### src/rtl/axi_lite_timer.sv
// AXI4-Lite timer/counter: 32-bit prescaled down-counter with one-shot or auto-reload
// modes and a level interrupt. Only the in-window offset addr[11:2] is decoded.
module axi_lite_timer #(
    parameter int AXI_ADDR_BW_p = 15,
    parameter int AXI_DATA_BW_p = 32
) (
    input  logic                     clk_i,
    input  logic                     rst_ni,
    input  logic [AXI_ADDR_BW_p-1:0] s_awaddr_i,
    input  logic                     s_awvalid_i,
    output logic                     s_awready_o,
    input  logic [31:0]              s_wdata_i,
    input  logic [3:0]               s_wstrb_i,
    input  logic                     s_wvalid_i,
    output logic                     s_wready_o,
    output logic [1:0]               s_bresp_o,
    output logic                     s_bvalid_o,
    input  logic                     s_bready_i,
    input  logic [AXI_ADDR_BW_p-1:0] s_araddr_i,
    input  logic                     s_arvalid_i,
    output logic                     s_arready_o,
    output logic [31:0]              s_rdata_o,
    output logic [1:0]               s_rresp_o,
    output logic                     s_rvalid_o,
    input  logic                     s_rready_i,
    output logic                     irq_o
);

    generate
        if (AXI_DATA_BW_p != 32) begin : g_bad_data_bw
            $error("axi_lite_timer: AXI_DATA_BW_p must be 32");
        end
    endgenerate

    localparam logic [9:0] OFF_CTRL   = 10'd0;
    localparam logic [9:0] OFF_LOAD   = 10'd1;
    localparam logic [9:0] OFF_COUNT  = 10'd2;
    localparam logic [9:0] OFF_STATUS = 10'd3;
    localparam logic [9:0] OFF_PRESC  = 10'd4;
    localparam logic [1:0] RESP_OKAY   = 2'b00;
    localparam logic [1:0] RESP_SLVERR = 2'b10;

    function automatic logic [31:0] f_merge(input logic [31:0] old_v,
                                            input logic [31:0] new_v,
                                            input logic [3:0]  stb);
        logic [31:0] res;
        for (int b = 0; b < 4; b++)
            res[8*b +: 8] = stb[b] ? new_v[8*b +: 8] : old_v[8*b +: 8];
        return res;
    endfunction

    // registers
    logic [2:0]  r_ctrl;          // {IRQ_EN, AUTO_RELOAD, EN}
    logic [31:0] r_load;
    logic [31:0] r_count;
    logic        r_pend;
    logic [31:0] r_prescale;
    logic [31:0] r_pcnt;

    // write channel holding registers
    logic        r_aw_held;
    logic [9:0]  r_awoff;
    logic        r_w_held;
    logic [31:0] r_wdata;
    logic [3:0]  r_wstrb;
    logic        r_bvalid;
    logic [1:0]  r_bresp;

    // read channel
    logic        r_rvalid;
    logic [31:0] r_rdata;
    logic [1:0]  r_rresp;

    logic        w_aw_hs, w_w_hs, w_ar_hs, w_wr;
    logic [9:0]  w_woff, w_roff;
    logic [31:0] w_wdat;
    logic [3:0]  w_wstb;
    logic        w_wr_ctrl, w_wr_load, w_wr_status, w_wr_presc, w_woff_ok;
    logic [31:0] w_load_new, w_presc_new;
    logic        w_tick, w_expire, w_w1c;
    logic [31:0] w_rd;
    logic        w_rerr;
    logic        w_unused;

    assign w_unused = ^{s_awaddr_i[AXI_ADDR_BW_p-1:12], s_awaddr_i[1:0],
                        s_araddr_i[AXI_ADDR_BW_p-1:12], s_araddr_i[1:0]};

    assign s_awready_o = !r_aw_held && !r_bvalid;
    assign s_wready_o  = !r_w_held && !r_bvalid;
    assign s_bvalid_o  = r_bvalid;
    assign s_bresp_o   = r_bresp;
    assign s_arready_o = !r_rvalid;
    assign s_rvalid_o  = r_rvalid;
    assign s_rdata_o   = r_rdata;
    assign s_rresp_o   = r_rresp;
    assign irq_o       = r_pend & r_ctrl[2];

    assign w_aw_hs = s_awvalid_i && s_awready_o;
    assign w_w_hs  = s_wvalid_i && s_wready_o;
    assign w_ar_hs = s_arvalid_i && s_arready_o;

    // A held beat and a fresh beat on the other channel complete the write together.
    assign w_woff = r_aw_held ? r_awoff : s_awaddr_i[11:2];
    assign w_wdat = r_w_held ? r_wdata : s_wdata_i;
    assign w_wstb = r_w_held ? r_wstrb : s_wstrb_i;
    assign w_wr   = (r_aw_held || w_aw_hs) && (r_w_held || w_w_hs);

    assign w_woff_ok   = (w_woff <= OFF_PRESC);
    assign w_wr_ctrl   = w_wr && (w_woff == OFF_CTRL);
    assign w_wr_load   = w_wr && (w_woff == OFF_LOAD);
    assign w_wr_status = w_wr && (w_woff == OFF_STATUS);
    assign w_wr_presc  = w_wr && (w_woff == OFF_PRESC);
    assign w_load_new  = f_merge(r_load, w_wdat, w_wstb);
    assign w_presc_new = f_merge(r_prescale, w_wdat, w_wstb);

    assign w_tick   = r_ctrl[0] && (r_pcnt == r_prescale);
    assign w_expire = w_tick && (r_count == 32'd0);
    assign w_w1c    = w_wr_status && w_wstb[0] && w_wdat[0];

    always_ff @(posedge clk_i or negedge rst_ni) begin
        if (!rst_ni) begin
            r_aw_held <= 1'b0;
            r_awoff   <= '0;
            r_w_held  <= 1'b0;
            r_wdata   <= '0;
            r_wstrb   <= '0;
            r_bvalid  <= 1'b0;
            r_bresp   <= RESP_OKAY;
        end else begin
            if (w_wr) begin
                r_aw_held <= 1'b0;
                r_w_held  <= 1'b0;
                r_bvalid  <= 1'b1;
                r_bresp   <= w_woff_ok ? RESP_OKAY : RESP_SLVERR;
            end else begin
                if (w_aw_hs) begin
                    r_aw_held <= 1'b1;
                    r_awoff   <= s_awaddr_i[11:2];
                end
                if (w_w_hs) begin
                    r_w_held <= 1'b1;
                    r_wdata  <= s_wdata_i;
                    r_wstrb  <= s_wstrb_i;
                end
                if (r_bvalid && s_bready_i)
                    r_bvalid <= 1'b0;
            end
        end
    end

    always_ff @(posedge clk_i or negedge rst_ni) begin
        if (!rst_ni) begin
            r_ctrl     <= '0;
            r_load     <= '0;
            r_count    <= '0;
            r_pend     <= 1'b0;
            r_prescale <= '0;
            r_pcnt     <= '0;
        end else begin
            // software CTRL write overrides the one-shot EN clear
            if (w_wr_ctrl && w_wstb[0])
                r_ctrl <= w_wdat[2:0];
            else if (w_expire && !r_ctrl[1])
                r_ctrl[0] <= 1'b0;

            if (w_wr_load)
                r_load <= w_load_new;
            if (w_wr_presc)
                r_prescale <= w_presc_new;

            if (w_wr_load)
                r_count <= w_load_new;
            else if (w_tick) begin
                if (r_count != 32'd0)
                    r_count <= r_count - 32'd1;
                else if (r_ctrl[1])
                    r_count <= r_load;
            end

            if (w_wr_load || !r_ctrl[0] || w_tick)
                r_pcnt <= '0;
            else
                r_pcnt <= r_pcnt + 32'd1;

            r_pend <= w_expire || (r_pend && !w_w1c);
        end
    end

    assign w_roff = s_araddr_i[11:2];

    always_comb begin
        w_rd   = '0;
        w_rerr = 1'b0;
        case (w_roff)
            OFF_CTRL:   w_rd = {29'd0, r_ctrl};
            OFF_LOAD:   w_rd = r_load;
            OFF_COUNT:  w_rd = r_count;
            OFF_STATUS: w_rd = {31'd0, r_pend};
            OFF_PRESC:  w_rd = r_prescale;
            default:    w_rerr = 1'b1;
        endcase
    end

    always_ff @(posedge clk_i or negedge rst_ni) begin
        if (!rst_ni) begin
            r_rvalid <= 1'b0;
            r_rdata  <= '0;
            r_rresp  <= RESP_OKAY;
        end else if (w_ar_hs) begin
            r_rvalid <= 1'b1;
            r_rdata  <= w_rd;
            r_rresp  <= w_rerr ? RESP_SLVERR : RESP_OKAY;
        end else if (r_rvalid && s_rready_i) begin
            r_rvalid <= 1'b0;
        end
    end

endmodule

### config.mk
export PLATFORM = ihp-sg13g2
export DESIGN_NAME = axi_lite_timer
export DESIGN_NICKNAME = d
export VERILOG_FILES = /design/src/rtl/axi_lite_timer.sv
export SDC_FILE = /design/constraint.sdc
export NUM_CORES = 1
export LEC_CHECK = 0
export ABC_AREA = 1
export ABC_CLOCK_PERIOD_IN_PS = 3430
export BUFFER_PORTS_ARGS = -buffer_cell sg13g2_buf_1
export CORE_UTILIZATION = 40
export CTS_BUF_LIST = sg13g2_buf_8
export CTS_CLUSTER_DIAMETER = 60
export DETAILED_ROUTE_END_ITERATION = 6
export PLACE_DENSITY = 0.55
export SLEW_MARGIN = 20
export SYNTH_ARGS = -nofsm -noshare
export SYNTH_HDL_FRONTEND = slang
export SYNTH_SLANG_ARGS = --single-unit
### constraint.sdc
create_clock -name clk_i -period 3.43 [get_ports clk_i]
set_input_delay 0.5145 -clock clk_i [delete_from_list [all_inputs] [get_ports clk_i]]
set_output_delay 0.5145 -clock clk_i [all_outputs]
set_load 0.01 [all_outputs]
### ihp-sg13g2_excerpts/config.mk
# From ihp-sg13g2/config.mk (excerpt)
# The design's config.mk overrides what is set with ?=.
export DONT_USE_CELLS += \
sg13g2_lgcp_1 \
sg13g2_sighold \
sg13g2_slgcp_1 \
sg13g2_dfrbp_2
export IO_PLACER_V ?= Metal2
export IO_PLACER_H ?= Metal3
export MIN_ROUTING_LAYER    ?= Metal2
export MAX_ROUTING_LAYER    ?= Metal5
### ihp-sg13g2_excerpts/tech.lef
# From ihp-sg13g2/lef/sg13g2_tech.lef (excerpt)
LAYER Metal1
  TYPE ROUTING ;
  DIRECTION HORIZONTAL ;
  PITCH 0.42 ;
  WIDTH 0.16 ;
END Metal1
LAYER Metal2
  TYPE ROUTING ;
  DIRECTION VERTICAL ;
  PITCH 0.48 ;
  WIDTH 0.20 ;
END Metal2
LAYER Metal3
  TYPE ROUTING ;
  DIRECTION HORIZONTAL ;
  PITCH 0.42 ;
  WIDTH 0.20 ;
END Metal3
LAYER Metal4
  TYPE ROUTING ;
  DIRECTION VERTICAL ;
  PITCH 0.48 ;
  WIDTH 0.20 ;
END Metal4
LAYER Metal5
  TYPE ROUTING ;
  DIRECTION HORIZONTAL ;
  PITCH 0.42 ;
  WIDTH 0.20 ;
END Metal5
# From ihp-sg13g2/lef/sg13g2_stdcell.lef (excerpt)
SITE CoreSite
  CLASS CORE ;
  SIZE 0.48 BY 3.78 ;
END CoreSite
### ihp-sg13g2_excerpts/setRC.tcl
# From ihp-sg13g2/setRC.tcl (excerpt)
# Resistance in kohm and capacitance in pF, per um of wire. Final timing uses extracted values instead.
set_layer_rc -layer Metal2 -resistance 2.53519E-03 -capacitance 1.69121E-04
set_layer_rc -layer Metal3 -resistance 1.54329E-03 -capacitance 1.82832E-04
set_layer_rc -layer Metal4 -resistance 6.31424E-04 -capacitance 1.66454E-04
set_layer_rc -layer Metal5 -resistance 6.84051E-04 -capacitance 8.57431E-05
set_wire_rc -signal -resistance 2.07259E-03 -capacitance 1.73072E-04
set_wire_rc -clock -resistance 2.48603E-03 -capacitance 1.44812E-04
### ihp-sg13g2_excerpts/cells.lib
/* Parts of the Liberty data used for synthesis and timing (excerpt, values as in the source).
   Cells: for some kinds of gate, the type with the most instances after synthesis of run 1. Some
   cells of the worst setup path after synthesis of run 1 are included. Delay tables are given for
   some arcs of that path, cut to the rows and columns near its slews and loads. Further tables are
   examples, with their first few index points only. Everything else is left out. */
/* ihp-sg13g2/lib/sg13g2_stdcell_typ_1p20V_25C.lib */
library (sg13g2_stdcell_typ_1p20V_25C) {
  delay_model : table_lookup;
  capacitive_load_unit (1,pf);
  leakage_power_unit : "1pW";
  time_unit : "1ns";
  voltage_unit : "1V";
  nom_temperature : 25;
  nom_voltage : 1.2;
  operating_conditions (sg13g2_stdcell_typ_1p20V_25C) {
    process : 1;
    temperature : 25;
    voltage : 1.2;
  }
  lu_table_template (TIMING_DELAY_7x7ds1) {
    variable_1 : input_net_transition;
    variable_2 : total_output_net_capacitance;
  }
  power_lut_template (passive_POWER_7x1ds1) {
    variable_1 : input_transition_time;
  }
  cell (sg13g2_buf_16) {
    area : 45.36;
    pin (X) {
      direction : "output";
      function : "A";
      max_capacitance : 4.8;
      timing () {
        related_pin : "A";
        timing_sense : positive_unate;
        timing_type : combinational;
        cell_fall (TIMING_DELAY_7x7ds1) {
          index_1 ("0.0186, 0.0966, 0.174");
          index_2 ("0.001, 0.3744");
          values ( \
            "0.0631229, 0.12956", \
            "0.100157, 0.167888", \
            "0.124746, 0.194519" \
          );
        }
      }
    }
    pin (A) {
      direction : "input";
      capacitance : 0.0170499;
    }
  }
  cell (sg13g2_dfrbpq_1) {
    area : 48.9888;
    cell_leakage_power : 510.516;
    pin (Q) {
      direction : "output";
      function : "IQ";
      max_capacitance : 0.3;
      timing () {
        related_pin : "CLK";
        timing_sense : non_unate;
        timing_type : rising_edge;
        cell_fall (TIMING_DELAY_7x7ds1) {
          index_1 ("0.0186, 0.0966, 0.174");
          index_2 ("0.001, 0.0234");
          values ( \
            "0.154285, 0.209118", \
            "0.191894, 0.246853", \
            "0.217177, 0.272107" \
          );
        }
      }
    }
    pin (CLK) {
      direction : "input";
      capacitance : 0.00276968;
      internal_power () {
        rise_power (passive_POWER_7x1ds1) {
          index_1 ("0.0186, 0.0966");
          values ( \
            "0.0110468, 0.0106605" \
          );
        }
      }
    }
    pin (D) {
      direction : "input";
      capacitance : 0.00141962;
    }
    pin (RESET_B) {
      direction : "input";
      capacitance : 0.00508666;
    }
    ff (IQ,IQN) {
      clear : "RESET_B'";
      clocked_on : "CLK";
      next_state : "D";
    }
  }
  cell (sg13g2_inv_1) {
    area : 5.4432;
    cell_leakage_power : 63.0032;
    pin (Y) {
      direction : "output";
      function : "!(A)";
      max_capacitance : 0.3;
    }
    pin (A) {
      direction : "input";
      capacitance : 0.00286745;
    }
  }
  cell (sg13g2_inv_8) {
    area : 18.144;
    pin (Y) {
      direction : "output";
      function : "!(A)";
      max_capacitance : 2.4;
      timing () {
        related_pin : "A";
        timing_sense : negative_unate;
        timing_type : combinational;
        cell_fall (TIMING_DELAY_7x7ds1) {
          index_1 ("0.0186, 0.0966, 0.174");
          index_2 ("0.001, 0.1872");
          values ( \
            "0.0159371, 0.0723144", \
            "0.0310848, 0.117886", \
            "0.0387197, 0.151832" \
          );
        }
      }
    }
    pin (A) {
      direction : "input";
      capacitance : 0.0224507;
    }
  }
  cell (sg13g2_nand2_1) {
    area : 7.2576;
    cell_leakage_power : 81.2456;
    pin (Y) {
      direction : "output";
      function : "!(A*B)";
      max_capacitance : 0.3;
    }
    pin (A) {
      direction : "input";
      capacitance : 0.00288593;
    }
    pin (B) {
      direction : "input";
      capacitance : 0.00297812;
    }
  }
  cell (sg13g2_nand2_2) {
    area : 10.8864;
    pin (Y) {
      direction : "output";
      function : "!(A*B)";
      max_capacitance : 0.6;
      timing () {
        related_pin : "A";
        timing_sense : negative_unate;
        timing_type : combinational;
        cell_rise (TIMING_DELAY_7x7ds1) {
          index_1 ("0.0186, 0.0966");
          index_2 ("0.001, 0.0468, 0.078");
          values ( \
            "0.0204448, 0.0866931, 0.130066", \
            "0.0389719, 0.129352, 0.17423" \
          );
        }
      }
    }
    pin (A) {
      direction : "input";
      capacitance : 0.00559162;
    }
    pin (B) {
      direction : "input";
      capacitance : 0.00571313;
    }
  }
  cell (sg13g2_nor2_1) {
    area : 7.2576;
    cell_leakage_power : 82.9235;
    pin (Y) {
      direction : "output";
      function : "!(A+B)";
      max_capacitance : 0.3;
    }
    pin (A) {
      direction : "input";
      capacitance : 0.00304068;
    }
    pin (B) {
      direction : "input";
      capacitance : 0.00291906;
    }
  }
  cell (sg13g2_nor2_2) {
    area : 10.8864;
    pin (Y) {
      direction : "output";
      function : "!(A+B)";
      max_capacitance : 0.3;
      timing () {
        related_pin : "A";
        timing_sense : negative_unate;
        timing_type : combinational;
        cell_fall (TIMING_DELAY_7x7ds1) {
          index_1 ("0.0186, 0.0966, 0.174");
          index_2 ("0.001, 0.0234");
          values ( \
            "0.0236448, 0.0508169", \
            "0.0488899, 0.091966", \
            "0.0630889, 0.119788" \
          );
        }
      }
    }
    pin (A) {
      direction : "input";
      capacitance : 0.00580332;
    }
    pin (B) {
      direction : "input";
      capacitance : 0.00560432;
    }
  }
  cell (sg13g2_nor3_2) {
    area : 16.3296;
    pin (Y) {
      direction : "output";
      function : "!(A+B+C)";
      max_capacitance : 0.6;
      timing () {
        related_pin : "C";
        timing_sense : negative_unate;
        timing_type : combinational;
        cell_rise (TIMING_DELAY_7x7ds1) {
          index_1 ("0.0186, 0.0966, 0.174, 0.3294");
          index_2 ("0.001, 0.0468");
          values ( \
            "0.0462979, 0.253526", \
            "0.0695274, 0.282839", \
            "0.0837911, 0.313448", \
            "0.103388, 0.372808" \
          );
        }
      }
    }
    pin (A) {
      direction : "input";
      capacitance : 0.00575969;
    }
    pin (B) {
      direction : "input";
      capacitance : 0.0057518;
    }
    pin (C) {
      direction : "input";
      capacitance : 0.00557185;
    }
  }
  cell (sg13g2_o21ai_1) {
    area : 9.072;
    cell_leakage_power : 126.64;
    pin (Y) {
      direction : "output";
      function : "!((A1+A2)*B1)";
      max_capacitance : 0.3;
    }
    pin (A1) {
      direction : "input";
      capacitance : 0.00337155;
    }
    pin (A2) {
      direction : "input";
      capacitance : 0.0033406;
    }
    pin (B1) {
      direction : "input";
      capacitance : 0.00320963;
    }
  }
}
Word-level counts from Yosys, hierarchy flattened
Cells that the tools add are included.

Register bits: 218. Bits in latches: 0. Memory bits (writable): 0. Memory bits (read-only): 0. Input port bits: 73. Output and inout port bits: 42. Memories kept: 0.

Add/subtract/negate cells: 2. Multiply operators: 0. Divide/modulo/power cells: 0. Magnitude comparators: 1. Equality and inequality tests: 8. Shifts and indexed selects: 0. Mux-type cells: 25. Bitwise operators: 2. Reduce and logical (&&, ||, !) cells: 50.

Operators with widths (count): $mux 32 (6); $pmux 32 s5 (1); $add 32x1->32 const B (1); $eq 32x32->1 (1); $logic_not 32->1 (1); $mux 8 (4); $reduce_bool 32->1 (1); $sub 32x1->32 const B (1); $eq 10x2->1 const B (3); $eq 10x1->1 const B (2); $eq 10x3->1 const B (2); $logic_not 10->1 (2); $logic_and 1x1->1 (19); $reduce_and 2->1 (7); $reduce_bool 2->1 (6); $le 10x3->1 const B (1); $mux 1 (10); $mux 10 (1); $logic_not 1->1 (7); $logic_or 1x1->1 (5); $reduce_or 5->1 (1); $mux 2 (2); $mux 4 (1); $reduce_bool 3->1 (1); other kinds (2) (2).

Depth between registers and ports, before layout
Gate-level depths: netlist of run 1.

Depth in word-level cells: 11. Mapped depth: 20.

Worst setup path before layout of run 1
OpenSTA, ideal clock, no wires.

Path kind: flip-flop to flip-flop. Start point: reg r_count[1]. End point: reg r_count[23]. Setup time: 0.118 ns. Data arrival time: 2.526 ns. Path slack: 0.786 ns. Stages on the path, launching flop included: 21. Period minus slack after synthesis: 2.644 ns. Cells stage by stage: dfrbpq_1 nor2_2 nand4_1 nor3_2 nand4_1 nor3_2 nand4_1 nor3_2 nand4_1 buf_4 nor3_2 nand4_1 buf_4 nor3_2 nand3_1 buf_4 nand2_2 inv_8 buf_16 nor2_2 nor2_2.

Word-level cells in the longest chain between the ends: 4. Elaborated cells on any way between the ends: 7.

Ends and longest elaborated chain: from (decl) (line 55) `logic [31:0] r_count;`; from (signal assigned) (line 172) `r_count <= w_load_new;`; from (signal assigned) (line 175) `r_count <= r_count - 32'd1;`; from (signal assigned) (line 177) `r_count <= r_load;`; $sub 32x1->32 or $reduce_bool 32->1 (tied branches) (line 175, 174); $mux 32 (line 174) `if (r_count != 32'd0)`; $mux 32 (line 173) `else if (w_tick) begin`; $mux 32 (line 171) `if (w_wr_load)`.

Parallel ways exist; a longest one is shown, timed or not. The select of a mux whose other input is x is not followed. A chain may end at the register's enable or synchronous reset.

Worst setup path after layout of run 1
Start point: reg r_count[1]. End point: reg r_count[21].

Same word-level chain as after synthesis.

The excerpt's cells in the synthesized netlist of run 1
Instances and area: nand2_1 (count 223, total area 1618.4 um2); dfrbpq_1 (count 216, total area 10581.6 um2); inv_1 (count 210, total area 1143.1 um2); o21ai_1 (count 169, total area 1533.2 um2); nor2_1 (count 165, total area 1197.5 um2); nor2_2 (count 40, total area 435.5 um2); nor3_2 (count 9, total area 147.0 um2); buf_16 (count 5, total area 226.8 um2); nand2_2 (count 4, total area 43.5 um2); inv_8 (count 1, total area 18.1 um2); other types (23) (count 472, total area 4907.3 um2); all cells (count 1514, total area 21852.0 um2).

Slew, load and delay along the worst setup path after synthesis of run 1
OpenSTA, ideal clock, no wires.

Path kind: flip-flop to flip-flop. Clock arrival at the launching flip-flop: 0.0000 ns.

Arcs: dfrbpq_1 (timing arc CLK to Q, transitions rise to fall, input transition 0.0000 ns, fanout 4, load 0.0204 pF, arc delay 0.1928 ns); nor2_2 (timing arc A to Y, transitions fall to rise, input transition 0.0702 ns, fanout 3, load 0.0109 pF, arc delay 0.0866 ns); nand4_1 (timing arc A to Y, transitions rise to fall, input transition 0.0714 ns, fanout 4, load 0.0161 pF, arc delay 0.1988 ns); nor3_2 (timing arc C to Y, transitions fall to rise, input transition 0.2107 ns, fanout 4, load 0.0139 pF, arc delay 0.1559 ns); nand4_1 (timing arc A to Y, transitions rise to fall, input transition 0.1470 ns, fanout 4, load 0.0161 pF, arc delay 0.2272 ns); nor3_2 (timing arc C to Y, transitions fall to rise, input transition 0.2186 ns, fanout 3, load 0.0109 pF, arc delay 0.1417 ns); nand4_1 (timing arc A to Y, transitions rise to fall, input transition 0.1310 ns, fanout 4, load 0.0158 pF, arc delay 0.2192 ns); nor3_2 (timing arc C to Y, transitions fall to rise, input transition 0.2142 ns, fanout 4, load 0.0136 pF, arc delay 0.1546 ns); nand4_1 (timing arc A to Y, transitions rise to fall, input transition 0.1453 ns, fanout 1, load 0.0036 pF, arc delay 0.1171 ns); buf_4 (timing arc A to X, transitions fall to fall, input transition 0.0960 ns, fanout 4, load 0.0158 pF, arc delay 0.1100 ns); nor3_2 (timing arc C to Y, transitions fall to rise, input transition 0.0297 ns, fanout 5, load 0.0171 pF, arc delay 0.1226 ns); nand4_1 (timing arc A to Y, transitions rise to fall, input transition 0.1440 ns, fanout 1, load 0.0036 pF, arc delay 0.1168 ns); buf_4 (timing arc A to X, transitions fall to fall, input transition 0.0958 ns, fanout 5, load 0.0168 pF, arc delay 0.1106 ns); nor3_2 (timing arc C to Y, transitions fall to rise, input transition 0.0304 ns, fanout 4, load 0.0117 pF, arc delay 0.0985 ns); nand3_1 (timing arc A to Y, transitions rise to fall, input transition 0.1135 ns, fanout 1, load 0.0036 pF, arc delay 0.0902 ns); buf_4 (timing arc A to X, transitions fall to fall, input transition 0.0700 ns, fanout 3, load 0.0258 pF, arc delay 0.1045 ns); nand2_2 (timing arc A to Y, transitions fall to rise, input transition 0.0359 ns, fanout 3, load 0.0294 pF, arc delay 0.0689 ns); inv_8 (timing arc A to Y, transitions rise to fall, input transition 0.0780 ns, fanout 3, load 0.0503 pF, arc delay 0.0485 ns); buf_16 (timing arc A to X, transitions fall to fall, input transition 0.0350 ns, fanout 10, load 0.0546 pF, arc delay 0.0805 ns); nor2_2 (timing arc B to Y, transitions fall to rise, input transition 0.0266 ns, fanout 1, load 0.0058 pF, arc delay 0.0480 ns); nor2_2 (timing arc A to Y, transitions rise to fall, input transition 0.0466 ns, fanout 1, load 0.0014 pF, arc delay 0.0333 ns).

Data arrival time: 2.5264 ns. Required time: 3.3124 ns. Path slack: 0.7860 ns.

==> results of run 1 <==
[routing by layer]
layer	global-route usage	wire (um)
Metal5	0.000143	64
Metal3	0.152	23200
Metal4	0.00518	1760
Metal2	0.198	23300
[sequential cells by signal (all words and copies together), names as in the netlist]
| signal | flops |
|---|---|
| r_awoff | 10 |
| r_load | 32 |
| r_aw_held | 1 |
| s_bvalid_o | 1 |
| r_wstrb | 4 |
| s_rresp_o | 1 |
| s_rvalid_o | 1 |
| r_pend | 1 |
| s_rdata_o | 32 |
| r_pcnt | 32 |
| r_count | 32 |
| r_ctrl | 3 |
| s_bresp_o | 1 |
| r_prescale | 32 |
| r_w_held | 1 |
| r_wdata | 32 |
[logic make-up after synthesis]
kind of cell,Yosys count
compound gates,290
simple gates,653
xor+xnor,25
mux,34
flops,216
buf+inv,295
other cells,1
[critical path, cell delays in order, from the launching register on]
cell	delay, ns
dfrbpq_1	0.23
nor2_2	0.11
nand4_1	0.25
nor3_2	0.16
nand4_1	0.19
nor3_2	0.17
nand4_1	0.26
nor3_2	0.15
nand4_1	0.19
nor3_2	0.20
nand4_1	0.21
nor3_2	0.14
nand3_1	0.16
buf_4	0.16
buf_1	0.18
nand3_1	0.08
nor2_1	0.06
nor2_2	0.04
[power by group through the flow]
stage                     Sequential [uW]  Clock, uW  Combinational, uW
after floorplan                      4170          0                813
after detailed placement             4230          0               1200
after CTS                            4200       1660               1210
after global placement               4220          0               1190
after global routing                 4230       1760               1360
final                                4190       1640               1200
[through the flow]
step | area (um^2) | hold slack (ns) | std cells | utilization
2_1_floorplan | 21900 | 0.259 | 1515 | -
3_3_place_gp | 22800 | 0.278 | 1670 | 0.424
3_5_place_dp | 22800 | 0.281 | 1670 | 0.424
4_1_cts | 23900 | 0.291 | 1726 | 0.444
5_1_grt | 23900 | 0.304 | 1729 | 0.445
6_report | 23900 | 0.287 | 1729 | 0.445
[cell usage after synthesis (9+ instances only)]
master and n:
buf_1 69, nor3_2 9, nand2_1 223, nor2b_1 19, mux2_1 34, dfrbpq_1 216
nor2_1 165, xor2_1 9, xnor2_1 16, a22oi_1 65, inv_1 210, and2_1 9
nor2_2 40, nand4_1 26, nand3_1 50, a21oi_1 50, nor4_1 22, o21ai_1 169
nor3_1 69
[timing repair]
action                     in CTS  in global routing
setup buffers                   0                  3
hold buffers                    0                  0
setup endpoints to repair       0                  2
[final timing paths]
check / startpoint / to / slack (ns) / cells after the start
max: r_count[1] / r_count[21] / 0.37 / 17
min: s_rdata_o[7] / s_rdata_o[7] / 0.29 / 2
max reg2reg: r_count[1] / r_count[21] / 0.37 / 17
min reg2reg: s_rdata_o[7] / s_rdata_o[7] / 0.29 / 2
max in group asynchronous: rst_ni / s_rdata_o[3] / 2.01 / 4
min in group asynchronous: rst_ni / r_wdata[23] / 0.61 / 1
[final cells by class]
cell class	instances	area [um^2]	share of cell area
clock buffers	43	1010	0.0424
clock inverters	13	85.3	0.00357
inverters	211	1160	0.0486
multi-input cells	1002	9250	0.387
flip-flops and latches	216	10600	0.443
tie cells	2	14.5	0.000607
repair buffers	242	1810	0.0756
==> summary.md, run 1 <==
| Metric | Value |
|---|---|
| Status | `finished clean` |
| Clk_skew | `0.00954 ns` |
| Internal power | `5370 uW` |
| Power Dens Cells | `294 mW/mm^2` |
| Most frequent cells in the layout | `buf_1, nand2_1, inv_1, dfrbpq_1, o21ai_1` |
| Number of global-route vias before repair | `11,100` |
| Power, Total | `7030 uW` |
| # DRC | `0` |
| Multiplexer area fraction after synthesis | `0.0282` |
| Relative slew slack | `0.774` |
| DRT iter0 DRCs | `501` |
| Fin worst setup slack | `0.371 ns` |
| Antenna violations before repair | `0` |
| Comb pwr share | `0.170` |
| Die W | `269 um` |
| Post-synthesis sequential area ratio | `0.484` |
| Pre-CTS setup slack | `0.410 ns` |
| Worst vdd ir | `5.50 mV` |
| Clock slew at reported path FFs | `0.03 ns` |
| # Taps | `0` |
| # diodes | `0` |
| Die height | `269 um` |
| Largest net degree at the start of global routing | `9` |
| CTS buffer count | `40` |
| Leading area contributor after synthesis | `dfrbpq_1` |
| Number of I/O pins | `115` |
| Hold Crit Class | `register to register` |
| Grt total ovfl | `0` |
| GPL Wtd Cong | `0.528` |
| CP endpoint kind | `register` |
| First-pass GRT wire length | `74.7 mm` |
| Fin. Hold Viols | `0` |
| Die area | `0.0722 mm^2` |
| Cell area after synthesis | `0.0219 mm^2` |
| Core Region | `0.0538 mm^2` |
| Avg Inst Size Synth | `14.4 um^2` |
| Sequential power share | `0.596` |
| Clock Power Share | `0.234` |
| Synth top area share | `0.484` |
| Post-Route WL | `48.3 mm` |
| Peak Freq | `0.327 GHz` |
| Routed length per instance | `28.0 um` |
| Final count of pins violating max slew | `0` |
| Seq cells post-synth | `216` |
| Port Buffers | `102` |
| Clock Latency Late Sink | `0.28 ns` |
| Max-fanout violation count | `0` |
| Antenna-violating nets left | `0` |
| CTS tree | `built` |
| Largest family of logic cells by synthesized area | `simple AND/OR/NAND/NOR gates` |
| Share of cells above drive strength 1 | `0.0671` |
| Synth-to-layout area growth | `9.41%` |
| # fillers | `3,400` |
| Final Critical Period | `3.06 ns` |
| Sink Count | `216` |
| Most used DFF post-synth | `dfrbpq_1` |
| Most common cell after layout, fill and taps aside | `buf_1` |
| Top post-synthesis cells by area | `dfrbpq_1, nand2_1, o21ai_1` |
| Synth Instances | `1,514` |
| Via density | `6.17` |
| Crit path DAT | `3.22 ns` |
| Post-synthesis compound-gate area fraction | `0.127` |
| YS warnings | `1` |
| Simple-Gate Fraction of Synth Area | `0.251` |
| 1st-pass router iterations | `5` |
| Maximum fanout along the worst path | `8` |
| Fin crit share | `0.892` |
| Sw Pwr | `1660 uW` |
| Synth unique cells | `33` |
| DPL Wire Length | `38.8 mm` |
| Slew @ Worst Pin | `0.567 ns` |
| Switching part of the total | `0.236` |
| Max Root-Sink Buffers | `3` |
| Endpoints failing setup | `0` |
| GRT Util Overall | `0.0878` |
| Initial Utilization | `0.406` |
| Xor/xnor share of the synthesized area | `0.0166` |
| CP Class | `register to register` |
| CP startpoint kind | `register` |
| DR vias | `10,700` |
| P_leak | `1.95 uW` |
| WP data required | `3.59 ns` |
| Total of max-cap violations | `0` |
| Nets | `1,788` |
| RSZ-0062 raised after global routing | `no` |
| Setup_tns | `0 ns` |
| Resize count post-CTS | `0` |
| Root Buffer | `buf_8` |
| FP Rows | `61` |
| H-tree Lvls | `3` |
No activity file was read; power rests on OpenSTA's default activity.
==> run 2: changes to the inputs <==
Settings changed: BUFFER_PORTS_ARGS -buffer_cell sg13g2_buf_1 to -buffer_cell sg13g2_buf_2.
==> run 2 against run 1 <==
Sequential share of layout area shrank 0.71 points. Cell count grew 0.52%. Global-route usage grew 0.097 points. Critical path depth is the same. Largest cell class unchanged.
==> summary.md, run 2 (synthesis gave the netlist of run 1 again) <==
| Metric | Value |
|---|---|
| # diodes | `0` |
| Flop2flop setup slack | `0.39 ns` |
| Clock slew at reported path FFs | `0.03 ns` |
| CTS buffer count | `42` |
| Clock Latency Late Sink | `0.29 ns` |
| Antenna-violating nets left | `0` |
| WP data required | `3.60 ns` |
| Slew @ Worst Pin | `0.445 ns` |
| H-tree Lvls | `3` |
| Post-route cell area | `0.0243 mm^2` |
| DR vias | `10,700` |
| Worst R2R End | `r_pcnt[31]` |
| DRT iter0 DRCs | `494` |
| Clock Power Share | `0.260` |
| 1st-pass router iterations | `4` |
| Routed length per instance | `28.1 um` |
| DRT Metal2 WL | `24.2 mm` |
| Number of I/O pins | `115` |
| Power, Total | `7330 uW` |
| Internal power | `5580 uW` |
| Hold buffer count at CTS | `0` |
| Pre-CTS setup slack | `0.438 ns` |
| Relative slew slack | `0.823` |
| Resize count post-CTS | `0` |
| Crit. Startpoint | `r_pcnt[0]` |
| Fin. Hold Viols | `0` |
| CP max stage delay | `0.25 ns` |
| Maximum fanout along the worst path | `5` |
| CP delay by family, top | `simple AND/OR/NAND/NOR gates` |
| GPL Wtd Cong | `0.522` |
| DPL Wire Length | `38.8 mm` |
| Port Buffers | `102` |
| Switching part of the total | `0.237` |
| # Taps | `0` |
| Post-CTS Setup Bufs | `0` |
| Synth-to-layout area growth | `11.2%` |
| Core Region | `0.0538 mm^2` |
| CP startpoint kind | `register` |
| CP endpoint | `r_pcnt[31]` |
| Routed wl Metal4 | `1.13 mm` |
| Max Root-Sink Buffers | `3` |
| RSZ-0062 raised after global routing | `no` |
| Grt total ovfl | `0` |
| Sequential power share | `0.572` |
| Initial Utilization | `0.406` |
| Status | `finished clean` |
| Grt Metal3 use | `0.154` |
| FP Rows | `61` |
| Endpoints failing setup | `0` |
| CP endpoint kind | `register` |
| Die W | `269 um` |
| Sum of buffers and inverters on the critical path | `0` |
| Antenna violations before repair | `0` |
| Root Buffer | `buf_8` |
| Number of global-route vias before repair | `11,000` |
| FF-to-FF path depth | `17` |
| Post-Route WL | `48.8 mm` |
| Metal2 Use GR | `0.204` |
| Setup_tns | `0 ns` |
| # DRC | `0` |
| GRT Util Overall | `0.0888` |
| Sink Count | `216` |
| Slowest stage cell on the critical path | `nand4_1` |
| Power Dens Cells | `301 mW/mm^2` |
| Sw Pwr | `1740 uW` |
| Max-fanout violation count | `0` |
| Critical path depth in cells | `17` |
| Most common cell after layout, fill and taps aside | `nand2_1` |
| Peak Freq | `0.329 GHz` |
| Via density | `6.13` |
| First-pass GRT wire length | `75.5 mm` |
| Comb pwr share | `0.168` |
| Share of cells above drive strength 1 | `0.131` |
| CTS tree | `built` |
| Worst flop-to-flop path startpoint | `r_pcnt[0]` |
| CP Class | `register to register` |
| Total of max-cap violations | `0` |
| Final Critical Period | `3.04 ns` |
| Grt Metal4 use | `0.00119` |
| Hold Crit Class | `register to register` |
| P_leak | `1.95 uW` |
| Metal3 Wirelength | `23.5 mm` |
| Cell-by-cell trace of the critical path | `nand2_1 > nor3_1 > nand2_1 > nor2_1 > nand2_1 > nor3_2 > nand4_1 > nor3_2 > nand4_1 > nor3_2 > nand4_1 > nor3_2 > nand4_1 > nor3_1 > nand3_1 > nand2_1 > nor2_1` |
| Final count of pins violating max slew | `0` |
| Final Non-Filler Cells | `1,738` |
| Cell Area, Placed | `0.0230 mm^2` |
| Nets | `1,789` |
| Worst vdd ir | `3.74 mV` |
| Gr busiest metal | `Metal2` |
| Most frequent cells in the layout | `nand2_1, dfrbpq_1, inv_1, o21ai_1, nor2_1` |
| Die height | `269 um` |
| Clk_skew | `0.0130 ns` |
| Crit path DAT | `3.21 ns` |
| Post-Place Cells | `1,672` |
| Fin worst setup slack | `0.394 ns` |
| Largest net degree at the start of global routing | `9` |
| Fin crit share | `0.885` |
| Die area | `0.0722 mm^2` |
[run 2: changes by cell type in the layout (fill, tap and decap cells not counted)]
cell   delta
buf_8     +8
inv_1     -3
inv_8     +2
buf_4     -4
buf_2   +103
buf_1   -100
inv_4     +3
[run 2: metal layers]
| metal | share of wire | vias up |
|---|---|---|
| Metal5 | 0.00076 | - |
| Metal4 | 0.023 | 9 |
| Metal3 | 0.48 | 188 |
| Metal2 | 0.50 | 4884 |
| Metal1 | - | 5577 |
[run 2: worst min-delay path by stage]
stage | cells after the start | slack [ns] | endpoint | start
floorplan | 1 | 0.26 | r_pcnt[0] | r_pcnt[0]
global placement | 1 | 0.28 | r_pcnt[0] | r_pcnt[0]
detailed placement | 2 | 0.28 | r_wstrb[0] | r_wstrb[0]
CTS | 1 | 0.29 | r_pcnt[0] | r_pcnt[0]
global route | 2 | 0.30 | r_wdata[11] | r_wdata[11]
finish | 2 | 0.29 | r_wdata[22] | r_wdata[22]
[run 2: power by group through the flow]
stage | Sequential [uW] | Combinational [uW] | Clock (uW)
3_5_place_dp | 4220 | 1230 | 0
2_1_floorplan | 4170 | 813 | 0
4_1_cts | 4190 | 1240 | 1910
5_1_grt | 4230 | 1400 | 2020
6_report | 4190 | 1230 | 1910
3_3_place_gp | 4220 | 1220 | 0
[run 2: final cells by class]
class / count / area, um^2
inverters: 211 / 1160
repair buffers: 241 / 1960
clock inverters: 15 / 138
fillers: 3326 / 29500
tie cells: 2 / 14.5
clock buffers: 51 / 1200
multi-input cells: 1002 / 9250
flip-flops and latches: 216 / 10600
[run 2: metrics by stage]
stage                     hold WS (ns)   util
after floorplan                  0.259      -
after global placement           0.278  0.427
after detailed placement         0.282  0.427
after CTS                        0.292  0.452
after global routing             0.305  0.452
final                            0.290  0.452
[run 2: worst min-delay path, stage by stage (launching register included)]
cell	delay, ns
dfrbpq_1	0.18
nand2_1	0.04
o21ai_1	0.04
==> run 3: changes to the inputs <==
Settings changed: CTS_BUF_LIST sg13g2_buf_8 to sg13g2_buf_8 sg13g2_buf_16.
==> run 3 against run 2 <==
Sequential power barely moved. Register-to-register slack improved by 0.02 ns. Clock skew barely moved. Critical path type unchanged. Largest power group unchanged.
==> summary.md, run 3 (synthesis gave the netlist of run 1 again) <==
| Metric | Value |
|---|---|
| Switching part of the total | `0.224` |
| Hold buffer count at CTS | `0` |
| Final count of pins violating max slew | `0` |
| WP data required | `3.62 ns` |
| Sink Count | `216` |
| Initial Utilization | `0.406` |
| Maximum fanout along the worst path | `5` |
| Grt total ovfl | `0` |
| Clk_skew | `0.0127 ns` |
| GRT Util Overall | `0.0887` |
| CP startpoint kind | `register` |
| GPL Wtd Cong | `0.522` |
| Root Buffer | `buf_8` |
| Synth-to-layout area growth | `15.4%` |
| Die W | `269 um` |
| Fin. Hold Viols | `0` |
| 1st-pass router iterations | `5` |
| Cell-by-cell trace of the critical path | `nand2_1 > nor3_1 > nand2_1 > nor2_1 > nand2_1 > nor3_2 > nand4_1 > nor3_2 > nand4_1 > nor3_2 > nand4_1 > nor3_2 > nand4_1 > nor3_1 > nand3_1 > nand2_1 > nor2_1` |
| Endpoints failing setup | `0` |
| Slowest stage cell on the critical path | `nand4_1` |
| P_leak | `1.92 uW` |
| Worst vdd ir | `3.64 mV` |
| Crit path DAT | `3.20 ns` |
| Status | `finished clean` |
| Worst flop-to-flop path startpoint | `r_pcnt[0]` |
| Most common cell after layout, fill and taps aside | `nand2_1` |
| Die area | `0.0722 mm^2` |
| Total of max-cap violations | `0` |
| Clock Power Share | `0.352` |
| Post-Route WL | `48.9 mm` |
| Final Critical Period | `3.02 ns` |
| Routed length per instance | `28.1 um` |
| Relative slew slack | `0.825` |
| Most frequent cells in the layout | `nand2_1, dfrbpq_1, inv_1, o21ai_1, nor2_1` |
| Core Region | `0.0538 mm^2` |
| H-tree Lvls | `3` |
| CP endpoint kind | `register` |
| Max-fanout violation count | `0` |
| First-pass GRT wire length | `75.5 mm` |
| RSZ-0062 raised after global routing | `no` |
| Fin crit share | `0.879` |
| Number of global-route vias before repair | `11,000` |
| Peak Freq | `0.332 GHz` |
| CP Class | `register to register` |
| CP max stage delay | `0.25 ns` |
| Clock slew at reported path FFs | `0.02 ns` |
| Port Buffers | `102` |
| Die height | `269 um` |
| Hold path startpoint | `s_rdata_o[7]` |
| CTS tree | `built` |
| # Taps | `0` |
| Internal power | `6490 uW` |
| CP delay by family, top | `simple AND/OR/NAND/NOR gates` |
| Share of cells above drive strength 1 | `0.131` |
| Number of I/O pins | `115` |
| Nets | `1,789` |
| Resize count post-CTS | `0` |
| Largest net degree at the start of global routing | `9` |
| # DRC | `0` |
| Clock Latency Late Sink | `0.31 ns` |
| Power Dens Cells | `332 mW/mm^2` |
| Setup_tns | `0 ns` |
| CTS buffer count | `42` |
| Post-CTS Setup Bufs | `0` |
| Slew @ Worst Pin | `0.440 ns` |
| Antenna-violating nets left | `0` |
| DR vias | `10,700` |
| Antenna violations before repair | `0` |
| Crit. Startpoint | `r_pcnt[0]` |
| Hold Crit Class | `register to register` |
| Sw Pwr | `1870 uW` |
| Max Root-Sink Buffers | `3` |
| Power, Total | `8370 uW` |
| Comb pwr share | `0.147` |
| Via density | `6.14` |
| DRT iter0 DRCs | `500` |
| Sum of buffers and inverters on the critical path | `0` |
| Final Util | `0.469` |
| # diodes | `0` |
| DPL Wire Length | `38.8 mm` |
| Worst-case hold slack | `0.287 ns` |
| Sequential power share | `0.502` |
| FP Rows | `61` |
run 3: cell types whose count changed in the layout (fill, tap and decap cells not counted), sizes merged:
cell	change
inv	-2
buf	+2
run 3: layout make-up:
class,instances,area [um^2]
clock inverter,13,102
multi-input combinational,1002,9250
sequential,216,10600
fill,3250,28600
clock buffer,53,2160
tie,2,14.5
timing repair buffer,241,1960
inverter,211,1160
run 3: tightest hold or removal path, cell delays in order, from the launching register on:
cell,delay (ns)
dfrbpq_1,0.17
nand2_1,0.04
o21ai_1,0.04
run 3: layer usage:
metal,track usage,vias up,wire (um)
Metal5,0,-,13
Metal3,0.155,196,23600
Metal2,0.202,4907,23800
Metal1,-,5573,-
Metal4,0.00167,4,1420
run 3: path summary, 6_finish.rpt:
path                                end  slack, ns  cells past startpoint
max                          r_pcnt[31]       0.41                     17
min                        s_rdata_o[7]       0.29                      2
max reg2reg                  r_pcnt[31]       0.41                     17
min reg2reg                s_rdata_o[7]       0.29                      2
max in group asynchronous    r_awoff[6]       1.94                      5
min in group asynchronous   r_wdata[25]       0.48                      1
run 3: through the flow:
step / cell area (um^2) / setup WS, ns / instances
floorplan: 21900 / 0.786 / 1515
global placement: 23000 / 0.449 / 1672
detailed placement: 23000 / 0.438 / 1672
CTS: 25200 / 0.419 / 1738
global route: 25200 / 0.0134 / 1738
finish: 25200 / 0.414 / 1738
run 3: power groups by stage:
stage               registers [uW]  logic (uW)  clock network (uW)
floorplan                     4170         813                   0
global placement              4220        1220                   0
detailed placement            4220        1230                   0
CTS                           4200        1240                2960
global route                  4240        1400                3060
finish                        4200        1230                2940
